$ cat src/rtl/ex_stage_pkg.sv
// Shared types and constants for the execute stage: ALU opcodes, forwarding selects,
// FSM states and the operand forwarding mux.
package ex_stage_pkg;

  localparam int unsigned Xlen   = 32;
  localparam int unsigned ShamtW = $clog2(Xlen);

  typedef enum logic [3:0] {
    AluAdd = 4'd0,
    AluSub = 4'd1,
    AluAnd = 4'd2,
    AluOr  = 4'd3,
    AluXor = 4'd4,
    AluSll = 4'd5,
    AluSra = 4'd6,
    AluMul = 4'd7
  } alu_ctrl_e;

  typedef enum logic [1:0] {
    FwdIdex  = 2'b00,
    FwdWb    = 2'b01,
    FwdExmem = 2'b10
  } fwd_sel_e;

  typedef enum logic [1:0] {
    StIdle,
    StBusy,
    StDone
  } ex_state_e;

  // Select 11 falls back to the ID/EX operand.
  function automatic logic [Xlen-1:0] fwd_mux(logic [1:0] sel, logic [Xlen-1:0] idex,
                                              logic [Xlen-1:0] exmem, logic [Xlen-1:0] wb);
    case (sel)
      FwdExmem: return exmem;
      FwdWb:    return wb;
      default:  return idex;
    endcase
  endfunction

endpackage

$ cat src/rtl/ex_stage_if.sv
// ID/EX inputs, forwarding controls and EX/MEM outputs of the execute stage.
interface ex_stage_if;
  import ex_stage_pkg::*;

  logic            valid_i;
  logic [Xlen-1:0] rs1_data_i;
  logic [Xlen-1:0] rs2_data_i;
  logic [Xlen-1:0] imm_i;
  logic            alu_src_i;
  logic [3:0]      alu_ctrl_i;
  logic [4:0]      rd_addr_i;
  logic            reg_write_i;
  logic            mem_read_i;
  logic            mem_write_i;
  logic            mem_to_reg_i;
  logic [1:0]      forward_a_i;
  logic [1:0]      forward_b_i;
  logic [Xlen-1:0] wb_data_i;

  logic            stall_o;
  logic [Xlen-1:0] alu_result_o;
  logic [Xlen-1:0] store_data_o;
  logic [4:0]      rd_addr_o;
  logic            reg_write_o;
  logic            mem_read_o;
  logic            mem_write_o;
  logic            mem_to_reg_o;

  modport master (
    output valid_i, rs1_data_i, rs2_data_i, imm_i, alu_src_i, alu_ctrl_i, rd_addr_i,
           reg_write_i, mem_read_i, mem_write_i, mem_to_reg_i, forward_a_i, forward_b_i,
           wb_data_i,
    input  stall_o, alu_result_o, store_data_o, rd_addr_o, reg_write_o, mem_read_o,
           mem_write_o, mem_to_reg_o
  );

  modport slave (
    input  valid_i, rs1_data_i, rs2_data_i, imm_i, alu_src_i, alu_ctrl_i, rd_addr_i,
           reg_write_i, mem_read_i, mem_write_i, mem_to_reg_i, forward_a_i, forward_b_i,
           wb_data_i,
    output stall_o, alu_result_o, store_data_o, rd_addr_o, reg_write_o, mem_read_o,
           mem_write_o, mem_to_reg_o
  );

endinterface

$ cat src/rtl/ex_stage_iter_mul.sv
// Iterative shift-add multiplier: one partial-product step per cycle, Xlen steps per product.
module ex_stage_iter_mul
  import ex_stage_pkg::*;
(
  input  logic            clk_i,
  input  logic            rst_i,
  input  logic            start_i,
  input  logic            step_i,
  input  logic [Xlen-1:0] mcand_i,
  input  logic [Xlen-1:0] mplier_i,
  output logic [Xlen-1:0] acc_o,
  output logic            last_o
);

  localparam int unsigned CntW = $clog2(Xlen);

  logic [Xlen-1:0] mcand_q;
  logic [Xlen-1:0] mplier_q;
  logic [Xlen-1:0] acc_q;
  logic [CntW-1:0] count_q;

  always_ff @(posedge clk_i or posedge rst_i) begin
    if (rst_i) begin
      mcand_q  <= '0;
      mplier_q <= '0;
      acc_q    <= '0;
      count_q  <= '0;
    end else if (start_i) begin
      mcand_q  <= mcand_i;
      mplier_q <= mplier_i;
      acc_q    <= '0;
      count_q  <= '0;
    end else if (step_i) begin
      if (mplier_q[0]) begin
        acc_q <= acc_q + mcand_q;
      end
      mcand_q  <= mcand_q << 1;
      mplier_q <= mplier_q >> 1;
      count_q  <= count_q + 1'b1;
    end
  end

  assign acc_o  = acc_q;
  // High during the final step, so the accumulator is complete on the following cycle.
  assign last_o = (count_q == CntW'(Xlen - 1));

endmodule

$ cat src/rtl/ex_stage.sv
// Execute stage: operand forwarding, single-cycle ALU, iterative MUL with upstream stall,
// and the EX/MEM pipeline register.
module ex_stage
  import ex_stage_pkg::*;
(
  input  logic     clk_i,
  input  logic     rst_i,
  ex_stage_if.slave ex_if
);

  ex_state_e       state_q, state_d;
  logic [Xlen-1:0] op_a, fwd_b, op_b, alu_res;
  logic            is_mul, mul_start, mul_step, mul_last, stall;
  logic [Xlen-1:0] mul_acc;

  logic [Xlen-1:0] result_d, result_q;
  logic [Xlen-1:0] store_d, store_q;
  logic [4:0]      rd_d, rd_q;
  logic [3:0]      ctl_d, ctl_q;
  logic [3:0]      ctl_in;

  assign op_a   = fwd_mux(ex_if.forward_a_i, ex_if.rs1_data_i, result_q, ex_if.wb_data_i);
  assign fwd_b  = fwd_mux(ex_if.forward_b_i, ex_if.rs2_data_i, result_q, ex_if.wb_data_i);
  assign op_b   = ex_if.alu_src_i ? ex_if.imm_i : fwd_b;
  assign is_mul = (ex_if.alu_ctrl_i == AluMul);
  assign ctl_in = {ex_if.reg_write_i, ex_if.mem_read_i, ex_if.mem_write_i, ex_if.mem_to_reg_i};

  always_comb begin
    alu_res = '0;
    case (ex_if.alu_ctrl_i)
      AluAdd:  alu_res = op_a + op_b;
      AluSub:  alu_res = op_a - op_b;
      AluAnd:  alu_res = op_a & op_b;
      AluOr:   alu_res = op_a | op_b;
      AluXor:  alu_res = op_a ^ op_b;
      AluSll:  alu_res = op_a << op_b[ShamtW-1:0];
      AluSra:  alu_res = $signed(op_a) >>> op_b[ShamtW-1:0];
      default: alu_res = '0;
    endcase
  end

  ex_stage_iter_mul u_iter_mul (
    .clk_i    (clk_i),
    .rst_i    (rst_i),
    .start_i  (mul_start),
    .step_i   (mul_step),
    .mcand_i  (op_a),
    .mplier_i (fwd_b),
    .acc_o    (mul_acc),
    .last_o   (mul_last)
  );

  always_ff @(posedge clk_i or posedge rst_i) begin
    if (rst_i) begin
      state_q <= StIdle;
    end else begin
      state_q <= state_d;
    end
  end

  always_comb begin
    state_d = state_q;
    unique case (state_q)
      StIdle:  if (ex_if.valid_i && is_mul) state_d = StBusy;
      StBusy:  if (mul_last) state_d = StDone;
      StDone:  state_d = StIdle;
      default: state_d = StIdle;
    endcase
  end

  always_comb begin
    stall     = 1'b0;
    mul_start = 1'b0;
    mul_step  = 1'b0;
    result_d  = alu_res;
    store_d   = fwd_b;
    rd_d      = ex_if.rd_addr_i;
    ctl_d     = ex_if.valid_i ? ctl_in : 4'b0;
    unique case (state_q)
      StIdle: begin
        if (ex_if.valid_i && is_mul) begin
          stall     = 1'b1;
          mul_start = 1'b1;
          result_d  = '0;
          store_d   = '0;
          rd_d      = '0;
          ctl_d     = 4'b0;
        end
      end
      StBusy: begin
        stall    = 1'b1;
        mul_step = 1'b1;
        result_d = '0;
        store_d  = '0;
        rd_d     = '0;
        ctl_d    = 4'b0;
      end
      // ID/EX is still holding the MUL, so its rd and controls retire with the product.
      StDone: begin
        result_d = mul_acc;
        ctl_d    = ctl_in;
      end
      default: ;
    endcase
  end

  always_ff @(posedge clk_i or posedge rst_i) begin
    if (rst_i) begin
      result_q <= '0;
      store_q  <= '0;
      rd_q     <= '0;
      ctl_q    <= '0;
    end else begin
      result_q <= result_d;
      store_q  <= store_d;
      rd_q     <= rd_d;
      ctl_q    <= ctl_d;
    end
  end

  assign ex_if.stall_o      = stall;
  assign ex_if.alu_result_o = result_q;
  assign ex_if.store_data_o = store_q;
  assign ex_if.rd_addr_o    = rd_q;
  assign ex_if.reg_write_o  = ctl_q[3];
  assign ex_if.mem_read_o   = ctl_q[2];
  assign ex_if.mem_write_o  = ctl_q[1];
  assign ex_if.mem_to_reg_o = ctl_q[0];

endmodule
$ cat src/flat_wrapper.sv
// flat-port wrapper written by rule: the top's interface ports become plain ports
module ex_stage_flat import ex_stage_pkg::*;
  (clk_i, rst_i, ex_if_valid_i, ex_if_rs1_data_i, ex_if_rs2_data_i, ex_if_imm_i, ex_if_alu_src_i, ex_if_alu_ctrl_i, ex_if_rd_addr_i, ex_if_reg_write_i, ex_if_mem_read_i, ex_if_mem_write_i, ex_if_mem_to_reg_i, ex_if_forward_a_i, ex_if_forward_b_i, ex_if_wb_data_i, ex_if_stall_o, ex_if_alu_result_o, ex_if_store_data_o, ex_if_rd_addr_o, ex_if_reg_write_o, ex_if_mem_read_o, ex_if_mem_write_o, ex_if_mem_to_reg_o);
  ex_stage_if ex_if_i ();
  input  logic clk_i;
  input  logic rst_i;
  input wire logic [$bits(ex_if_i.valid_i)-1:0] ex_if_valid_i;
  input wire logic [$bits(ex_if_i.rs1_data_i)-1:0] ex_if_rs1_data_i;
  input wire logic [$bits(ex_if_i.rs2_data_i)-1:0] ex_if_rs2_data_i;
  input wire logic [$bits(ex_if_i.imm_i)-1:0] ex_if_imm_i;
  input wire logic [$bits(ex_if_i.alu_src_i)-1:0] ex_if_alu_src_i;
  input wire logic [$bits(ex_if_i.alu_ctrl_i)-1:0] ex_if_alu_ctrl_i;
  input wire logic [$bits(ex_if_i.rd_addr_i)-1:0] ex_if_rd_addr_i;
  input wire logic [$bits(ex_if_i.reg_write_i)-1:0] ex_if_reg_write_i;
  input wire logic [$bits(ex_if_i.mem_read_i)-1:0] ex_if_mem_read_i;
  input wire logic [$bits(ex_if_i.mem_write_i)-1:0] ex_if_mem_write_i;
  input wire logic [$bits(ex_if_i.mem_to_reg_i)-1:0] ex_if_mem_to_reg_i;
  input wire logic [$bits(ex_if_i.forward_a_i)-1:0] ex_if_forward_a_i;
  input wire logic [$bits(ex_if_i.forward_b_i)-1:0] ex_if_forward_b_i;
  input wire logic [$bits(ex_if_i.wb_data_i)-1:0] ex_if_wb_data_i;
  output wire logic [$bits(ex_if_i.stall_o)-1:0] ex_if_stall_o;
  output wire logic [$bits(ex_if_i.alu_result_o)-1:0] ex_if_alu_result_o;
  output wire logic [$bits(ex_if_i.store_data_o)-1:0] ex_if_store_data_o;
  output wire logic [$bits(ex_if_i.rd_addr_o)-1:0] ex_if_rd_addr_o;
  output wire logic [$bits(ex_if_i.reg_write_o)-1:0] ex_if_reg_write_o;
  output wire logic [$bits(ex_if_i.mem_read_o)-1:0] ex_if_mem_read_o;
  output wire logic [$bits(ex_if_i.mem_write_o)-1:0] ex_if_mem_write_o;
  output wire logic [$bits(ex_if_i.mem_to_reg_o)-1:0] ex_if_mem_to_reg_o;
  assign ex_if_i.valid_i = ex_if_valid_i;
  assign ex_if_i.rs1_data_i = ex_if_rs1_data_i;
  assign ex_if_i.rs2_data_i = ex_if_rs2_data_i;
  assign ex_if_i.imm_i = ex_if_imm_i;
  assign ex_if_i.alu_src_i = ex_if_alu_src_i;
  assign ex_if_i.alu_ctrl_i = ex_if_alu_ctrl_i;
  assign ex_if_i.rd_addr_i = ex_if_rd_addr_i;
  assign ex_if_i.reg_write_i = ex_if_reg_write_i;
  assign ex_if_i.mem_read_i = ex_if_mem_read_i;
  assign ex_if_i.mem_write_i = ex_if_mem_write_i;
  assign ex_if_i.mem_to_reg_i = ex_if_mem_to_reg_i;
  assign ex_if_i.forward_a_i = ex_if_forward_a_i;
  assign ex_if_i.forward_b_i = ex_if_forward_b_i;
  assign ex_if_i.wb_data_i = ex_if_wb_data_i;
  assign ex_if_stall_o = ex_if_i.stall_o;
  assign ex_if_alu_result_o = ex_if_i.alu_result_o;
  assign ex_if_store_data_o = ex_if_i.store_data_o;
  assign ex_if_rd_addr_o = ex_if_i.rd_addr_o;
  assign ex_if_reg_write_o = ex_if_i.reg_write_o;
  assign ex_if_mem_read_o = ex_if_i.mem_read_o;
  assign ex_if_mem_write_o = ex_if_i.mem_write_o;
  assign ex_if_mem_to_reg_o = ex_if_i.mem_to_reg_o;
  ex_stage u_core (.clk_i(clk_i), .rst_i(rst_i), .ex_if(ex_if_i));
endmodule
$ cat config.mk
export PLATFORM = ihp-sg13g2
export DESIGN_NAME = ex_stage_flat
export DESIGN_NICKNAME = d
export VERILOG_FILES = /design/src/rtl/ex_stage_pkg.sv /design/src/rtl/ex_stage_if.sv /design/src/rtl/ex_stage_iter_mul.sv /design/src/rtl/ex_stage.sv /design/src/flat_wrapper.sv
export SDC_FILE = /design/constraint.sdc
export NUM_CORES = 1
export LEC_CHECK = 0
export BUFFER_PORTS_ARGS = -buffer_cell sg13g2_buf_1
export CORE_ASPECT_RATIO = 0.7
export CORE_UTILIZATION = 62
export DETAILED_ROUTE_END_ITERATION = 8
export PLACE_DENSITY = 0.83
export SYNTH_ARGS = -nofsm -noshare
export SYNTH_HDL_FRONTEND = slang
export SYNTH_SLANG_ARGS = --single-unit
$ cat constraint.sdc
create_clock -name clk_i -period 4.2 [get_ports clk_i]
set_clock_uncertainty 0.05 [all_clocks]
set_input_delay 0.21 -clock clk_i [delete_from_list [all_inputs] [get_ports clk_i]]
set_output_delay 0.21 -clock clk_i [all_outputs]
set_load 0.05 [all_outputs]
==> results_dict.tcl <==
set metrics [dict create \
    status "complete, but fails checks" \
    violations "fanout limit" \
    dieHeight_um 234 \
    clockRootBuffer "buf_16" \
    antenna_cells 0 \
    coreArea_sq_um 55900 \
    drv_fanout 1 \
    grt_pass1_wl_um 153000 \
    yosysUniqueCellTypes 41 \
    ctsResizeCount 0 \
    drv_slew 0 \
    clkTransAtPathRegs_ns 0.02 \
    n_tap_cell 0 \
    synthCells 2745 \
    period_needed_ns 3.91 \
    grt_pass1_vias 20700 \
    initial_utilization_pct 62.9 \
    layout_common_cells "buf_1, o21ai_1, mux2_1" \
    layout_commonest_cell "buf_1" \
    ys_ff_latch 176 \
    power_frac_comb_pct 34.2 \
    final-seq-area_sq_um 8620 \
    critical_path_class "input pin to register" \
    drtPass1Iterations 5 \
    dr.first_iter.drc_count 2538 \
    dieArea_sq_um 74800 \
    antenna_found_initial 0 \
    hold_ws_ns 0.220 \
    p_sw_share_pct 33.5 \
    synth_top_cell_area_share_pct 24.5 \
    synth_largest_area_cell "dfrbpq_1" \
    fillers 2663 \
    place_ws_ns 0.207 \
    cts.sinks 176 \
    hold_viol_final 0 \
    post-place-cells 2923 \
    cap_violations 0 \
    nNetsFinal 3132 \
    wirelength_um 104000 \
    drive_gt1_share_pct 3.57 \
    syn_avg_cell_area_sq_um 12.8 \
    ios 223 \
    cts_hold_buf 9 \
    remaining_drc_errors 0 \
    synth_area_sq_um 35100 \
    power_density_nw_per_um2 226 \
    numCtsBuffers 49 \
    pwr-share-seq_pct 37.9 \
    max-vdd-ir-drop_v 0.00664 \
    setup_ws_ns 0.290 \
    rsz0062_at_grt "no" \
    final_antenna_net_count 0 \
    gp_congestion 0.694 \
    routedWlPerCell_um 34.9 \
    cts_tree "done" \
    arrival_ns 4.03 \
    h-tree-depth 5 \
    final_core_util_pct 68.4 \
    viasPerCell 7.42 \
    dp_hpwl_um 84900 \
    cts_setup_buffers 0 \
    layout.cells.non_filler 2997 \
    slew_headroom_pct 76.1 \
    die_w_um 320 \
    syn_nets 2894 \
    tns_ns 0 \
    numPortBuffers 222 \
    multi_input_area_sq_um 23000 \
    synth_ff_type "dfrbpq_1" \
    yosysWarnings 1 \
    period_share_pct 93.1 \
    leakagePower_nw 1360 \
    cp-start-kind "input pin" \
    grt-ovfl-total 0 \
    setup_viol 0 \
    route.vias.total 22200 \
    p_switching_mw 2.90 \
    pwr-share-clk_pct 27.9 \
    hold_class "input pin to register" \
    intPower_mw 5.74 \
    area_delta_synth_final_pct 8.75 \
    fmax_ghz 0.256 \
    grt_max_degree 17 \
    seq_area_frac_synth_pct 24.5 \
    crit_fanout 8 \
    tightest_slew_ns 0.600 \
    clockBufferDepth 3 \
    critical_path_required_ns 4.32 \
    rows 52 \
    clock_latency_ns 0.30 \
    endpoint_kind "register" \
    grt_use_total_pct 17.7 \
    synth_area_leaders "dfrbpq_1, mux2_1, o21ai_1" \
]
## power by group through the flow
stage | registers, mW | clock network (mW) | logic [mW]
floorplan | 3.20 | 0 | 2.19
global placement | 3.25 | 0 | 2.70
detailed placement | 3.28 | 0 | 2.80
CTS | 3.26 | 2.39 | 2.85
global route | 3.31 | 2.47 | 3.14
finish | 3.27 | 2.41 | 2.95
## synth_stat cells (4+ instances only)
cell type and number:
a21o_1 57, a21oi_1 293, a21oi_2 13, a221oi_1 49, a22oi_1 59, and2_1 138
and3_1 8, and3_2 5, and4_1 4, buf_1 247, buf_16 5, buf_2 56
buf_4 25, buf_8 13, dfrbpq_1 176, inv_1 63, mux2_1 296, mux2_2 7
nand2_1 229, nand2b_1 86, nand3_1 54, nand4_1 12, nor2_1 272, nor2_2 6
nor2b_1 15, nor3_1 66, nor3_2 11, nor4_1 12, o21ai_1 299, or2_1 41
or3_1 12, xnor2_1 76, xor2_1 26
## routing by layer
metal	global-route usage, %	vias up	wire (um)
Metal5	1.57	-	3610
Metal3	30.6	1759	49200
Metal4	1.52	237	9990
Metal2	37.6	10200	41700
Metal1	-	10000	-
## worst max-delay path, stage by stage
cell and delay, ns:
buf_1 0.19, buf_1 0.23, buf_1 0.20, buf_1 0.23
buf_1 0.20, buf_1 0.14, mux2_1 0.17, nor2_1 0.08
a21oi_1 0.11, a21oi_1 0.19, nand4_1 0.36, nor3_1 0.27
nor2_1 0.08, xnor2_1 0.15, o21ai_1 0.17, o21ai_1 0.13
nor4_2 0.17, a21oi_2 0.20, nor3_1 0.17, or4_1 0.14
a21oi_1 0.04, xnor2_1 0.10, o21ai_1 0.08
## cells by family after synthesis
kind of cell    after synthesis  synth area share [%]
compound gates              771                  21.8
xor+xnor                    102                  4.21
buf+inv                     410                  10.1
flops                       176                  24.5
mux                         303                  15.7
simple gates                983                  23.7
## sequential cells by signal (all words and copies together), names as in the netlist
signal                      flops
u_core.u_iter_mul.mcand_q      32
u_core.u_iter_mul.mplier_q     32
u_core.ex_if.alu_result_o      32
u_core.ex_if.store_data_o      32
u_core.ctl_q                    4
u_core.u_iter_mul.count_q       5
u_core.ex_if.rd_addr_o          5
u_core.state_q                  2
u_core.u_iter_mul.acc_o        32
## stage by stage
stage	total power, mW	cell area, sq um
finish	8.63	38200
global placement	5.95	35800
global route	8.92	38200
detailed placement	6.07	35800
floorplan	5.39	35100
CTS	8.51	38200
## worst paths after layout
kind | slack [ns] | startpoint | depth (start not counted) | end
max | 0.29 | ex_if_forward_b_i[0] | 23 | u_core.ex_if.alu_result_o[31]
min | 0.22 | ex_if_valid_i | 3 | u_core.ctl_q[1]
max reg2reg | 0.44 | u_core.ex_if.alu_result_o[2] | 21 | u_core.ex_if.alu_result_o[31]
min reg2reg | 0.26 | u_core.u_iter_mul.count_q[2] | 1 | u_core.u_iter_mul.count_q[2]
max in group asynchronous | 2.83 | rst_i | 6 | u_core.u_iter_mul.mcand_q[0]
min in group asynchronous | 0.26 | rst_i | 3 | u_core.u_iter_mul.mplier_q[21]
## final cells by class
class	count	share of cell area, %
multi-input cells	2159	60.1
flip-flops and latches	176	22.6
repair buffers	533	10.4
clock buffers	49	5.82
inverters	64	0.926
clock inverters	16	0.228
Power figures use the tool's default switching activity.
